[config.mk]
export PLATFORM = asap7
export DESIGN_NAME = output_argmax
export DESIGN_NICKNAME = d
export VERILOG_FILES = /design/src/rtl/output_argmax.sv
export SDC_FILE = /design/constraint.sdc
export NUM_CORES = 1
export LEC_CHECK = 0
export ABC_AREA = 0
export BUFFER_PORTS_ARGS = -buffer_cell BUFx2_ASAP7_75t_R
export CAP_MARGIN = 20
export CORE_UTILIZATION = 30
export CORNER = BC
export DETAILED_ROUTE_END_ITERATION = 7
export GPL_TIMING_DRIVEN = 0
export PLACE_DENSITY = 0.5
export SYNTH_ARGS = -nofsm -noshare
export SYNTH_HDL_FRONTEND = slang
export SYNTH_SLANG_ARGS = --single-unit
export TNS_END_PERCENT = 30
[constraint.sdc]
# times in ps, capacitances in fF
create_clock -name clk_i -period 660 [get_ports clk_i]
set_clock_uncertainty 15 [all_clocks]
set_input_delay 132 -clock clk_i [delete_from_list [all_inputs] [get_ports clk_i]]
set_output_delay 132 -clock clk_i [all_outputs]
set_load 1 [all_outputs]
[src/rtl/output_argmax.sv]
// Sequential argmax over a signed logit vector with valid/yumi handshakes on both sides.
// Optional runner-up margin output is enabled by defining ARGMAX_MARGIN_EN.
module output_argmax #(
    parameter int WORD_SIZE   = 16,
    parameter int N_SIZE      = 12,
    parameter int OUTPUT_SIZE = 10,
    parameter int INDEX_BITS  = $clog2(OUTPUT_SIZE)
) (
    input  logic                                  clk_i,
    input  logic                                  reset_n_i,
    input  logic                                  valid_i,
    input  logic [OUTPUT_SIZE-1:0][WORD_SIZE-1:0] data_i,
    output logic                                  yumi_o,
    output logic                                  valid_o,
    output logic [INDEX_BITS-1:0]                 class_o,
    output logic [WORD_SIZE-1:0]                  max_o,
`ifdef ARGMAX_MARGIN_EN
    output logic [WORD_SIZE-1:0]                  margin_o,
`endif
    input  logic                                  yumi_i
);

    if (OUTPUT_SIZE < 2 || N_SIZE >= WORD_SIZE) begin : g_param_check
        $error("output_argmax: OUTPUT_SIZE must be >= 2 and N_SIZE < WORD_SIZE");
    end

    localparam logic [1:0] IDLE = 2'd0;
    localparam logic [1:0] SCAN = 2'd1;
    localparam logic [1:0] DONE = 2'd2;
    localparam logic [INDEX_BITS-1:0] LAST_IDX = INDEX_BITS'(OUTPUT_SIZE - 1);

    logic [1:0]                            state_r;
    logic [OUTPUT_SIZE-1:0][WORD_SIZE-1:0] vec_r;
    logic [INDEX_BITS-1:0]                 cnt_r;
    logic signed [WORD_SIZE-1:0]           run_max_r;
    logic [INDEX_BITS-1:0]                 run_idx_r;
    logic signed [WORD_SIZE-1:0]           elem_s;
    logic signed [WORD_SIZE-1:0]           nxt_max_s;
    logic [INDEX_BITS-1:0]                 nxt_idx_s;
    logic                                  take_s;
    logic                                  last_s;

`ifdef ARGMAX_MARGIN_EN
    logic signed [WORD_SIZE-1:0] run_sec_r;
    logic signed [WORD_SIZE-1:0] nxt_sec_s;

    // Difference of two signed words is non-negative here; clamp anything past the unsigned range.
    function automatic logic [WORD_SIZE-1:0] sat_margin(input logic [WORD_SIZE-1:0] hi,
                                                        input logic [WORD_SIZE-1:0] lo);
        logic [WORD_SIZE:0] diff;
        diff = {hi[WORD_SIZE-1], hi} - {lo[WORD_SIZE-1], lo};
        if (diff[WORD_SIZE]) begin
            return {WORD_SIZE{1'b1}};
        end else begin
            return diff[WORD_SIZE-1:0];
        end
    endfunction
`endif

    assign yumi_o = (state_r == IDLE) & valid_i & reset_n_i;

    // Compare the current element against the running winner; ties keep the lower index.
    always_comb begin
        elem_s = vec_r[cnt_r];
        take_s = elem_s > run_max_r;
        last_s = (cnt_r == LAST_IDX);
        if (take_s) begin
            nxt_max_s = elem_s;
            nxt_idx_s = cnt_r;
        end else begin
            nxt_max_s = run_max_r;
            nxt_idx_s = run_idx_r;
        end
`ifdef ARGMAX_MARGIN_EN
        if (take_s) begin
            nxt_sec_s = run_max_r;
        end else if (elem_s > run_sec_r) begin
            nxt_sec_s = elem_s;
        end else begin
            nxt_sec_s = run_sec_r;
        end
`endif
    end

    // Handshake FSM, scan datapath and registered result.
    always_ff @(posedge clk_i) begin
        if (!reset_n_i) begin
            state_r   <= IDLE;
            vec_r     <= '0;
            cnt_r     <= '0;
            run_max_r <= '0;
            run_idx_r <= '0;
            valid_o   <= 1'b0;
            class_o   <= '0;
            max_o     <= '0;
`ifdef ARGMAX_MARGIN_EN
            run_sec_r <= '0;
            margin_o  <= '0;
`endif
        end else begin
            case (state_r)
                IDLE: begin
                    if (valid_i) begin
                        vec_r     <= data_i;
                        run_max_r <= data_i[0];
                        run_idx_r <= '0;
                        cnt_r     <= INDEX_BITS'(1);
`ifdef ARGMAX_MARGIN_EN
                        // Most negative value so any real element becomes the runner-up.
                        run_sec_r <= {1'b1, {(WORD_SIZE-1){1'b0}}};
`endif
                        state_r   <= SCAN;
                    end
                end
                SCAN: begin
                    run_max_r <= nxt_max_s;
                    run_idx_r <= nxt_idx_s;
                    cnt_r     <= cnt_r + INDEX_BITS'(1);
`ifdef ARGMAX_MARGIN_EN
                    run_sec_r <= nxt_sec_s;
`endif
                    if (last_s) begin
                        class_o <= nxt_idx_s;
                        max_o   <= nxt_max_s;
`ifdef ARGMAX_MARGIN_EN
                        margin_o <= sat_margin(nxt_max_s, nxt_sec_s);
`endif
                        valid_o <= 1'b1;
                        state_r <= DONE;
                    end
                end
                DONE: begin
                    if (yumi_i) begin
                        valid_o <= 1'b0;
                        state_r <= IDLE;
                    end
                end
                default: begin
                    valid_o <= 1'b0;
                    state_r <= IDLE;
                end
            endcase
        end
    end

endmodule

[Yosys cells after proc, flatten, opt, wreduce, memory -nomap -nowiden]
Index checks and enable logic that the tools add are counted.
Storage, ports and cells
  register bits: 207
  input port bits: 164
  output and inout port bits: 22
Operators by class
  add/sub/neg operators: 1
  order comparisons: 2
  eq/ne operators: 6
  multiplexer cells: 17
  bitwise logic cells: 3
  reduce and logical (&&, ||, !) cells: 7
Operators with widths (count)
  $bmux 16 s4: 1
  $mux 16: 3
  $pmux 16 s2: 1
  $gt 16x16->1: 1
  $pmux 4 s2: 2
  $mux 4: 3
  $mux 2: 3
  $ne 2x2->1 const B: 3
  $pmux 2 s3: 1
  $reduce_and 2->1: 3
  $reduce_and 3->1: 2
  $lt 4x5->1 const B: 1
  $add 4x1->4 const B: 1
  $eq 4x4->1 const B: 1
  $pmux 1 s3: 1
  $and 1x1->1: 2
  $eq 2x1->1 const B: 1
  $eq 2x2->1 const B: 1
  $logic_not 2->1: 1
  $mux 1: 2
  $reduce_bool 2->1: 1
  $not 1->1: 1

[Longest topological paths before layout]
Gate-level depths: netlist (run 1).
  word-level depth: 5
  depth in mapped cells: 15
  depth with buffers taken out: 11

[Least setup slack after synthesis (run 1)]
No wires, ideal clock.
  path type: register to register
  from: register cnt_r[0]
  to: register max_o[11]
  setup time: 15.3 ps
  data arrival time: 332.1 ps
  required time: 629.7 ps
  path slack: 297.5 ps
  stages on the path, launching flop included: 14
  period minus slack after synthesis: 362.5 ps
  cell sequence: DFFHQNx1 > BUFx2 > OA211x2 > OR3x1 > AO32x1 > XNOR2x2 > AND4x1 > AND4x2 > AOI221x1 > AO21x1 > BUFx6f > BUFx6f > NAND2x1 > AO33x2
Between the ends
  word-level cells in the longest chain between the ends: 4
Ends and longest elaborated chain
  start: declaration: RTL line 34  | logic [INDEX_BITS-1:0] cnt_r;
  start signal: assignment: RTL line 118  | cnt_r <= cnt_r + INDEX_BITS'(1);
  $bmux 16 s4: RTL line 64  | elem_s = vec_r[cnt_r];
  $mux 16 (not written as such): RTL line 64
  $gt 16x16->1: RTL line 65  | take_s = elem_s > run_max_r;
  $mux 16: RTL line 67  | if (take_s) begin
  end signal: assignment: RTL line 124  | max_o <= nxt_max_s;
  end: declaration: RTL line 16  | output logic [WORD_SIZE-1:0] max_o,
Several ways; a longest one is shown, not always the timed one. The select of a mux whose other input is x is not followed.
A chain may end at the register's enable or synchronous reset.

[Worst setup path in the final report (run 1)]
  from: register cnt_r[3]
  to: register max_o[11]
The elaborated chain is that of the path after synthesis.

==> reports/metrics.yaml, run 1 <==
run_status:
  outcome: "complete, no violations"
clocking:
  cts-htree-levels: 1
  cts_tree: "done"
  clockBufferDepth: 3
  cts-root-buf: "BUFx8"
  cts_buffers: 14
  postCtsSetupBuffers: 0
  clk_latency_ps: 66
  cts.sinks: 207
  holdBufCountCts: 0
  clkTransAtPathRegs_ps: 15
  cts_resized: 0
finish:
  drive_gt1_share_pct: 49.2
  areaGrowthSynthToFinish_pct: 15.9
  nNetsFinal: 1539
  diodes: 0
placement:
  place_hpwl_um: 3850
  portBuffers: 184
  routabilityCongestion: 0.584
routing:
  drcViolationCount: 0
  top_layer: "M5"
  drtIter0Drc: 374
  wl_m2_um: 2130
  wl_per_cell_um: 3.19
  dr_wl_m3_um: 2310
  via_count: 12131
  antenna_left: 0
  wl_m4_um: 343
  vias_per_cell: 7.83
  drt_wl_total_um: 4940
  dr.pass1.iters: 8
critical_path:
  cp.arrival_ps: 454
  endpoint_kind: "register"
  reg2reg_slack_ps: 244
  path_max_fanout: 10
  worstPathRequired_ps: 698
  critPathLaunchType: "register"
  critical_path_class: "register to register"
pwr:
  seqPwrFrac_pct: 40.6
  clkPwrFrac_pct: 31.4
  p_total_w: 0.00136
  powerDensity_nw_per_um2: 7670
  p_comb_share_pct: 28.1
  p_int_w: 0.000958
  swShare_pct: 29.7
  peakVddDrop_mv: 2.72
  p_sw_w: 0.000404
  p_leak_nw: 114
global_route:
  grt-ovfl-total: 0
  grt_pass1_vias: 10944
  grt_max_degree: 23
  grt_usage_pct: 9.60
  grt_first_pass_wirelength_um: 6990
sta:
  finalSetupViolCount: 0
  worst_pin_slew_ps: 55.8
  slew_headroom_pct: 82.5
  final-max-slew-violation-count: 0
  tns_ps: 0
  hold_viol: 0
  period_needed_ps: 416
  holdWs_ps: 29.3
  fmax_mhz: 2410
  rsz0062_at_grt: "no"
  post-route-period-util_pct: 63.0
floorplanning:
  start_util_pct: 30.4
  die-area_um2: 605
  fp.dieH_um: 24.6
  core_um2: 505
  die_width_um: 24.6
  num_io_pins: 186
  fp-row-count: 83
flow_run:
  cap_violations: 0
yosys:
  syn_inst: 1175
  yosysUniqueCellTypes: 36
  synth.most_common_cell: "OA211x2"
  synth.avg_cell_area_um2: 0.130
  ys.flop_type: "DFFHQNx1"
  synth_top_area_share_pct: 39.4
  syn_nets: 1339
  async_flop_share_pct: 0
  yosysSeqAreaShare_pct: 39.4
  synthTopCellsByCount: "219 x OA211x2, 207 x DFFHQNx1, 177 x NAND2x1"
  synth_seq_cells: 207
  yosys-top-cells-area: "DFFHQNx1 39%, OA211x2 17%, NAND2x1 10%"
  syn_area_um2: 153
  yosys_warnings: 1
  yosys.area.top_type: "DFFHQNx1"
worst_hold_path:
  min_path_type: "register to register"
cell usage in the layout (no fill, tap or decap), types with 10 or more instances in the layout:
cell      netlist  layout
DFFHQNx1      207     207
BUFx2          90     274
INVx1          93      93
BUFx16f         0      12
AO221x1        23      23
AO21x1         63      63
AND2x2         59      59
AOI21x1        10      10
NAND2x1       177     177
OR2x2          52      52
OR3x1          28      28
OA211x2       219     219
AND3x1         53      53
OAI21x1        11      11
power groups by stage:
stage | Clock [W] | Sequential [W] | Combinational (W)
after floorplan | 0 | 0.000561 | 0.000310
after global placement | 0 | 0.000567 | 0.000380
after detailed placement | 0 | 0.000566 | 0.000380
after CTS | 0.000431 | 0.000553 | 0.000381
after global routing | 0.000445 | 0.000554 | 0.000398
final | 0.000428 | 0.000553 | 0.000382
worst paths after layout:
kind / endpoint / cells after the start / from
hold reg to reg: max_o[14] / 2 / max_o[14]
hold / removal: max_o[14] / 2 / max_o[14]
setup reg to reg: max_o[11] / 13 / cnt_r[3]
setup / recovery: max_o[11] / 13 / cnt_r[3]
cells by family (layout without fill, tap and decap cells):
| group | Yosys count | count (layout) | share of synthesized area, % |
|---|---|---|---|
| AO/OA/AOI/OAI | 377 | 377 | 29.3 |
| buffers and inverters | 198 | 406 | 8.16 |
| XOR/XNOR | 9 | 9 | 0.942 |
| adder cells (fa/ha/maj) | 3 | 3 | 0.257 |
| flip-flops | 207 | 207 | 39.4 |
| AND/OR/NAND/NOR | 381 | 381 | 21.9 |
state kept, by name, summed over array words and instances (netlist names):
register	count
valid_o	1
vec_r	160
run_max_r	16
max_o	16
state_r	2
cnt_r	4
run_idx_r	4
class_o	4
critical path, cell delays in order (launching register included):
cell and delay (ps):
DFFHQNx1 58, INVx1 31, AND2x2 35, BUFx2 30
AO32x1 38, XNOR2x2 25, OA211x2 19, AND4x2 30
AOI221x1 21, AO21x1 21, BUFx6f 17, BUFx6f 18
NAND2x1 13, AO33x2 22
cell type report:
class	count	area, um2
clock inverters	3	0.496
fillers	2537	327
clock buffers	21	5.63
repair buffers	184	13.4
multi-input cells	770	80.3
flip-flops and latches	207	60.4
inverters	95	4.18
well taps	166	4.84
plain buffers	103	8.31
metrics by stage:
step | instance area [um2] | worst slack, ps | utilization (%) | instances
floorplan | 153 | 298 | - | 1175
global placement | 171 | 253 | 34.0 | 1525
detailed placement | 171 | 252 | 34.0 | 1525
CTS | 178 | 253 | 35.2 | 1549
global route | 178 | 236 | 35.2 | 1549
finish | 178 | 244 | 35.2 | 1549
metal layers:
metal  vias to the layer above  global-route usage, %
M4                         127                   2.09
M5                           0                   2.29
M2                        6811                   23.4
M3                         646                   18.9
M7                           -                      0
M6                           0                      0
M1                        4547                      -
Note: power is estimated with default switching activity, not from simulation.
==> run 2, diff against run 1 <==
--- a/config.mk
+++ b/config.mk
@@ -12,7 +12,7 @@
 export CORNER = BC
 export DETAILED_ROUTE_END_ITERATION = 7
 export GPL_TIMING_DRIVEN = 0
-export PLACE_DENSITY = 0.5
+export PLACE_DENSITY = 0.52
 export SYNTH_ARGS = -nofsm -noshare
 export SYNTH_HDL_FRONTEND = slang
 export SYNTH_SLANG_ARGS = --single-unit
==> constraint.sdc (replaced) <==
# times in ps, capacitances in fF
create_clock -name clk_i -period 340 [get_ports clk_i]
set_clock_uncertainty 15 [all_clocks]
set_input_delay 68 -clock clk_i [delete_from_list [all_inputs] [get_ports clk_i]]
set_output_delay 68 -clock clk_i [all_outputs]
set_load 1 [all_outputs]
==> reports/metrics.yaml, run 2 (synthesized netlist as in run 1, its figures left out) <==
finish:
  largest_reg_flops: 160
  areaGrowthSynthToFinish_pct: 18.3
  nNetsFinal: 1562
  layout_common_cells: "268 x BUFx2, 219 x OA211x2, 205 x DFFHQNx1"
  top_register: "vec_r"
  drive_gt1_share_pct: 51.0
  reg_top3: "vec_r x160, max_o x16, run_max_r x16"
  diodes: 0
  layout_commonest_cell: "BUFx2"
global_route:
  m2_usage_pct: 22.6
  grt_first_pass_wirelength_um: 7010
  top_usage_layer: "M2"
  grt_max_degree: 24
  grt_usage_pct: 9.54
  grt-ovfl-total: 0
  grt_pass1_vias: 11111
  grt_use_m3_pct: 19.3
  m4_usage_pct: 2.31
clocking:
  clockBufferDepth: 3
  cts.sinks: 207
  clkTransAtPathRegs_ps: 18
  cts-htree-levels: 1
  holdBufCountCts: 0
  cts_buffers: 14
  cts_tree: "done"
  clk_latency_ps: 66
  cts-root-buf: "BUFx8"
pwr:
  powerDensity_nw_per_um2: 15100
  peakVddDrop_mv: 5.09
  p_leak_nw: 119
  p_total_w: 0.00273
routing:
  dr.pass1.iters: 4
  wl_per_cell_um: 3.14
  drcViolationCount: 0
  antenna_left: 0
  vias_per_cell: 7.85
  drt_wl_total_um: 4930
  drtIter0Drc: 367
  via_count: 12335
critical_path:
  cp.arrival_ps: 431
  critical_path_class: "register to register"
  critical_path.most_common_cell: "OA211x2"
  worstPathRequired_ps: 378
  max_stage_delay_ps: 52
  endpoint_kind: "register"
  slowest_stage: "DFFHQNx2"
  path_max_fanout: 10
  reg2reg_depth: 14
  critPathLaunchType: "register"
  crit_chain: "BUFx3 -> NAND2x1 -> OA211x2 -> OR3x1 -> AO32x2 -> XNOR2x2 -> OA211x2 -> AND4x2 -> AOI221x1 -> AO21x1 -> BUFx6f -> BUFx12f -> AOI21x1 -> AO221x1"
sta:
  slew_headroom_pct: 83.4
  worst_slack_ps: -53.1
  hold_viol: 0
  period_needed_ps: 393
  fmax_mhz: 2540
  worst_pin_slew_ps: 53.2
  post-route-period-util_pct: 116
  finalSetupViolCount: 38
  final-max-slew-violation-count: 0
  rsz0062_at_grt: "yes"
floorplanning:
  start_util_pct: 30.4
  fp-row-count: 83
  die-area_um2: 605
  num_io_pins: 186
  core_um2: 505
  fp.dieH_um: 24.6
  die_width_um: 24.6
worst_hold_path:
  min_path_type: "primary input to register"
  whs_path_depth: 2
placement:
  place_hpwl_um: 3830
  routabilityCongestion: 0.587
  place_ws_ps: -64.5
  portBuffers: 184
run_status:
  violations: "negative setup slack"
  outcome: "complete, but fails checks"
flow_run:
  cap_violations: 0
-- run 2: cell types whose count changed in the layout (fill, tap and decap cells not counted), moves of 2 or more --
cell	delta
BUFx3	+21
BUFx2	-6
NAND2x1	-6
NAND2x2	+6
BUFx12f	+5
AO32x1	-3
AO32x2	+3
AND2x2	-2
AND2x4	+2
DFFHQNx1	-2
DFFHQNx2	+2
-- run 2: layout make-up --
cell class | count | area (um2)
inverter | 95 | 4.23
clock inverter | 3 | 0.292
clock buffer | 20 | 5.83
sequential | 207 | 60.4
multi-input combinational | 771 | 81.0
timing repair buffer | 206 | 15.5
tap | 166 | 4.84
fill | 2524 | 323
buffer | 103 | 9.20
-- run 2: through the flow --
step | TNS, ps | std cells | utilization (%) | hold WS (ps) | cell area [um2]
floorplan | -493 | 1175 | - | 26.8 | 154
detailed placement | -2193 | 1525 | 34.0 | 30.0 | 172
finish | -1700 | 1571 | 35.9 | 5.94 | 181
global route | -2039 | 1571 | 35.9 | 2.30 | 181
global placement | -2190 | 1525 | 34.0 | 29.9 | 172
CTS | -1610 | 1568 | 35.9 | 5.01 | 181
-- run 2: path summary, 6_finish.rpt --
kind	startpoint	to	slack (ps)
max	cnt_r[1]	run_max_r[0]	-53
min	data_i[158]	vec_r[158]	6
max reg2reg	cnt_r[1]	run_max_r[0]	-53
min reg2reg	max_o[14]	max_o[14]	30
-- run 2: where the power goes --
| group | internal, W | leakage [nW] | total (W) | switching [W] |
|---|---|---|---|---|
| Clock | 0.000492 | 6.06 | 0.000856 | 0.000364 |
| Sequential | 0.00101 | 33.5 | 0.00107 | 0.0000604 |
| Combinational | 0.000420 | 79.3 | 0.000799 | 0.000379 |
| Total | 0.00193 | 119 | 0.00273 | 0.000803 |
-- run 2: worst max-delay path, delay by kind of cell, from the launching register on --
| family | cells | cell delay [ps] |
|---|---|---|
| AND/OR/NAND/NOR | 3 | 62 |
| AO/OA/AOI/OAI | 7 | 154 |
| buffers and inverters | 3 | 62 |
| flip-flops | 1 | 52 |
| XOR/XNOR | 1 | 23 |
-- run 2: per-layer routing --
metal  routed length [um]  share of wire, %
M2                   2080                42
M3                   2310                47
M4                    378               7.7
M5                    154               3.1
M6                      0                 0
M7                      0                 0
-- run 2: timing repair --
action                                 4_1_cts  5_1_grt
endpoints found under the hold margin        0        0
setup buffers                               16        3
resized for setup                           30        2
gates cloned                                 4        0
pin swaps                                   14        6
setup endpoints to repair                   38       38
==> run 3, diff against run 2 <==
--- a/config.mk
+++ b/config.mk
@@ -6,13 +6,13 @@
 export NUM_CORES = 1
 export LEC_CHECK = 0
 export ABC_AREA = 0
-export BUFFER_PORTS_ARGS = -buffer_cell BUFx2_ASAP7_75t_R
 export CAP_MARGIN = 20
+export CORE_MARGIN = 1.2
 export CORE_UTILIZATION = 30
 export CORNER = BC
 export DETAILED_ROUTE_END_ITERATION = 7
-export GPL_TIMING_DRIVEN = 0
-export PLACE_DENSITY = 0.52
+export DONT_BUFFER_PORTS = 1
+export PLACE_DENSITY = 0.49
 export SYNTH_ARGS = -nofsm -noshare
 export SYNTH_HDL_FRONTEND = slang
 export SYNTH_SLANG_ARGS = --single-unit
==> reports/metrics.yaml, run 3 (synthesized netlist as in run 1, its figures left out) <==
global_route:
  grt_first_pass_wirelength_um: 6400
  grt_pass1_vias: 10632
  grt_max_degree: 228
  grt_usage_pct: 8.31
  grt-ovfl-total: 0
sta:
  worst_slack_ps: -39.5
  hold_viol: 0
  tns_ps: -1250
  slew_headroom_pct: 40.1
  period_needed_ps: 380
  rsz0062_at_grt: "yes"
  final-max-slew-violation-count: 0
  fmax_mhz: 2630
  post-route-period-util_pct: 112
  worst_pin_slew_ps: 192
  finalSetupViolCount: 38
clocking:
  cts_buffers: 13
  cts-root-buf: "BUFx8"
  clockBufferDepth: 3
  clkTransAtPathRegs_ps: 14
  cts_tree: "done"
  cts-htree-levels: 1
  cts.sinks: 207
  clk_latency_ps: 64
finish:
  drive_gt1_share_pct: 48.8
  nNetsFinal: 1519
  final_core_utilization_pct: 35.2
  largest_reg_flops: 160
  layout_common_cells: "219 x OA211x2, 206 x DFFHQNx1, 174 x NAND2x1"
  diodes: 0
  layout_commonest_cell: "OA211x2"
  areaGrowthSynthToFinish_pct: 15.8
  reg_top3: "vec_r x160, max_o x16, run_max_r x16"
  top_register: "vec_r"
pwr:
  p_int_w: 0.00180
  seqPwrFrac_pct: 41.9
  p_sw_w: 0.000752
  swShare_pct: 29.4
  clkPwrFrac_pct: 27.0
  p_leak_nw: 117
  p_comb_share_pct: 31.1
  peakVddDrop_mv: 5.21
  powerDensity_nw_per_um2: 14400
  p_total_w: 0.00256
floorplanning:
  fp.dieH_um: 25.0
  fp-row-count: 83
  core_um2: 505
  start_util_pct: 30.4
  die-area_um2: 625
  num_io_pins: 186
  die_width_um: 25.0
routing:
  drt_wl_total_um: 4460
  vias_per_cell: 7.76
  antenna_left: 0
  via_count: 11836
  drtIter0Drc: 325
  wl_per_cell_um: 2.92
  dr.pass1.iters: 4
  drcViolationCount: 0
critical_path:
  path_max_fanout: 27
  path_buf_inv: 4
  endpoint_kind: "register"
  path_delay_family: "compound AO/OA/AOI/OAI gates"
  cp.arrival_ps: 415
  slowest_stage: "DFFHQNx2"
  critPathLaunchType: "register"
  cp_num_cells: 15
  reg2reg_depth: 15
  critical_path_class: "register to register"
  crit_chain: "BUFx6f -> BUFx12f -> NAND2x1 -> OA211x2 -> OR3x1 -> OA211x2 -> AOI211x1 -> AND4x1 -> AND4x2 -> AOI221x1 -> AO21x2 -> BUFx6f -> BUFx6f -> AOI21x1 -> AO221x1"
  max_stage_delay_ps: 47
  critical_path.most_common_cell: "BUFx6f"
  worstPathRequired_ps: 376
placement:
  routabilityCongestion: 0.566
  portBuffers: 0
  place_hpwl_um: 3240
worst_hold_path:
  whs_path_depth: 2
  min_path_type: "primary input to register"
run_status:
  violations: "negative setup slack"
  outcome: "complete, but fails checks"
flow_run:
  cap_violations: 0
## run 3: through the flow
stage	instances	instance area [um2]	hold WS [ps]	worst slack (ps)
CTS	1522	177	0.0630	-35.7
finish	1526	177	3.57	-39.5
global route	1526	177	1.05	-48.4
global placement	1330	159	28.8	-34.6
detailed placement	1330	159	29.8	-38.7
floorplan	1175	154	26.8	-18.0
## run 3: path summary, 6_finish.rpt
| kind | from | endpoint | slack, ps |
|---|---|---|---|
| hold / removal | data_i[8] | run_max_r[8] | 4 |
| setup / recovery | cnt_r[1] | run_max_r[2] | -40 |
| setup reg to reg | cnt_r[1] | run_max_r[2] | -40 |
| hold reg to reg | max_o[12] | max_o[12] | 30 |
## run 3: per-layer routing
metal  share of wire [%]  up-vias  track usage [%]  routed length, um
M2                    44     6548             20.9               1940
M1                     -     4504                -                  -
M6                     0        0                0                  0
M5                   4.6        0             2.41                205
M3                    43      640             15.1               1940
M7                     0        -                0                  0
M4                   8.4      144             2.33                373
## run 3: final cells by class
| cell class | instances | area, um2 |
|---|---|---|
| fill | 2467 | 327 |
| multi-input combinational | 770 | 80.7 |
| sequential | 207 | 60.4 |
| timing repair buffer | 268 | 22.8 |
| tap | 166 | 4.84 |
| clock buffer | 17 | 4.27 |
| inverter | 95 | 4.18 |
| clock inverter | 3 | 0.262 |
## run 3: power by group through the flow
stage / clock [W] / sequential, W / combinational [W]
floorplan: 0 / 0.00109 / 0.000612
global placement: 0 / 0.00110 / 0.000711
detailed placement: 0 / 0.00110 / 0.000715
CTS: 0.000698 / 0.00107 / 0.000779
global route: 0.000723 / 0.00107 / 0.000829
finish: 0.000689 / 0.00107 / 0.000795
## run 3: repair_timing
action | CTS | global route
endpoints found under the setup margin | 38 | 38
pin swaps | 2 | 6
hold buffers | 163 | 2
cloned | 3 | 0
hold endpoints to repair | 162 | 3
gates resized for setup | 7 | 3
setup buffers | 6 | 1
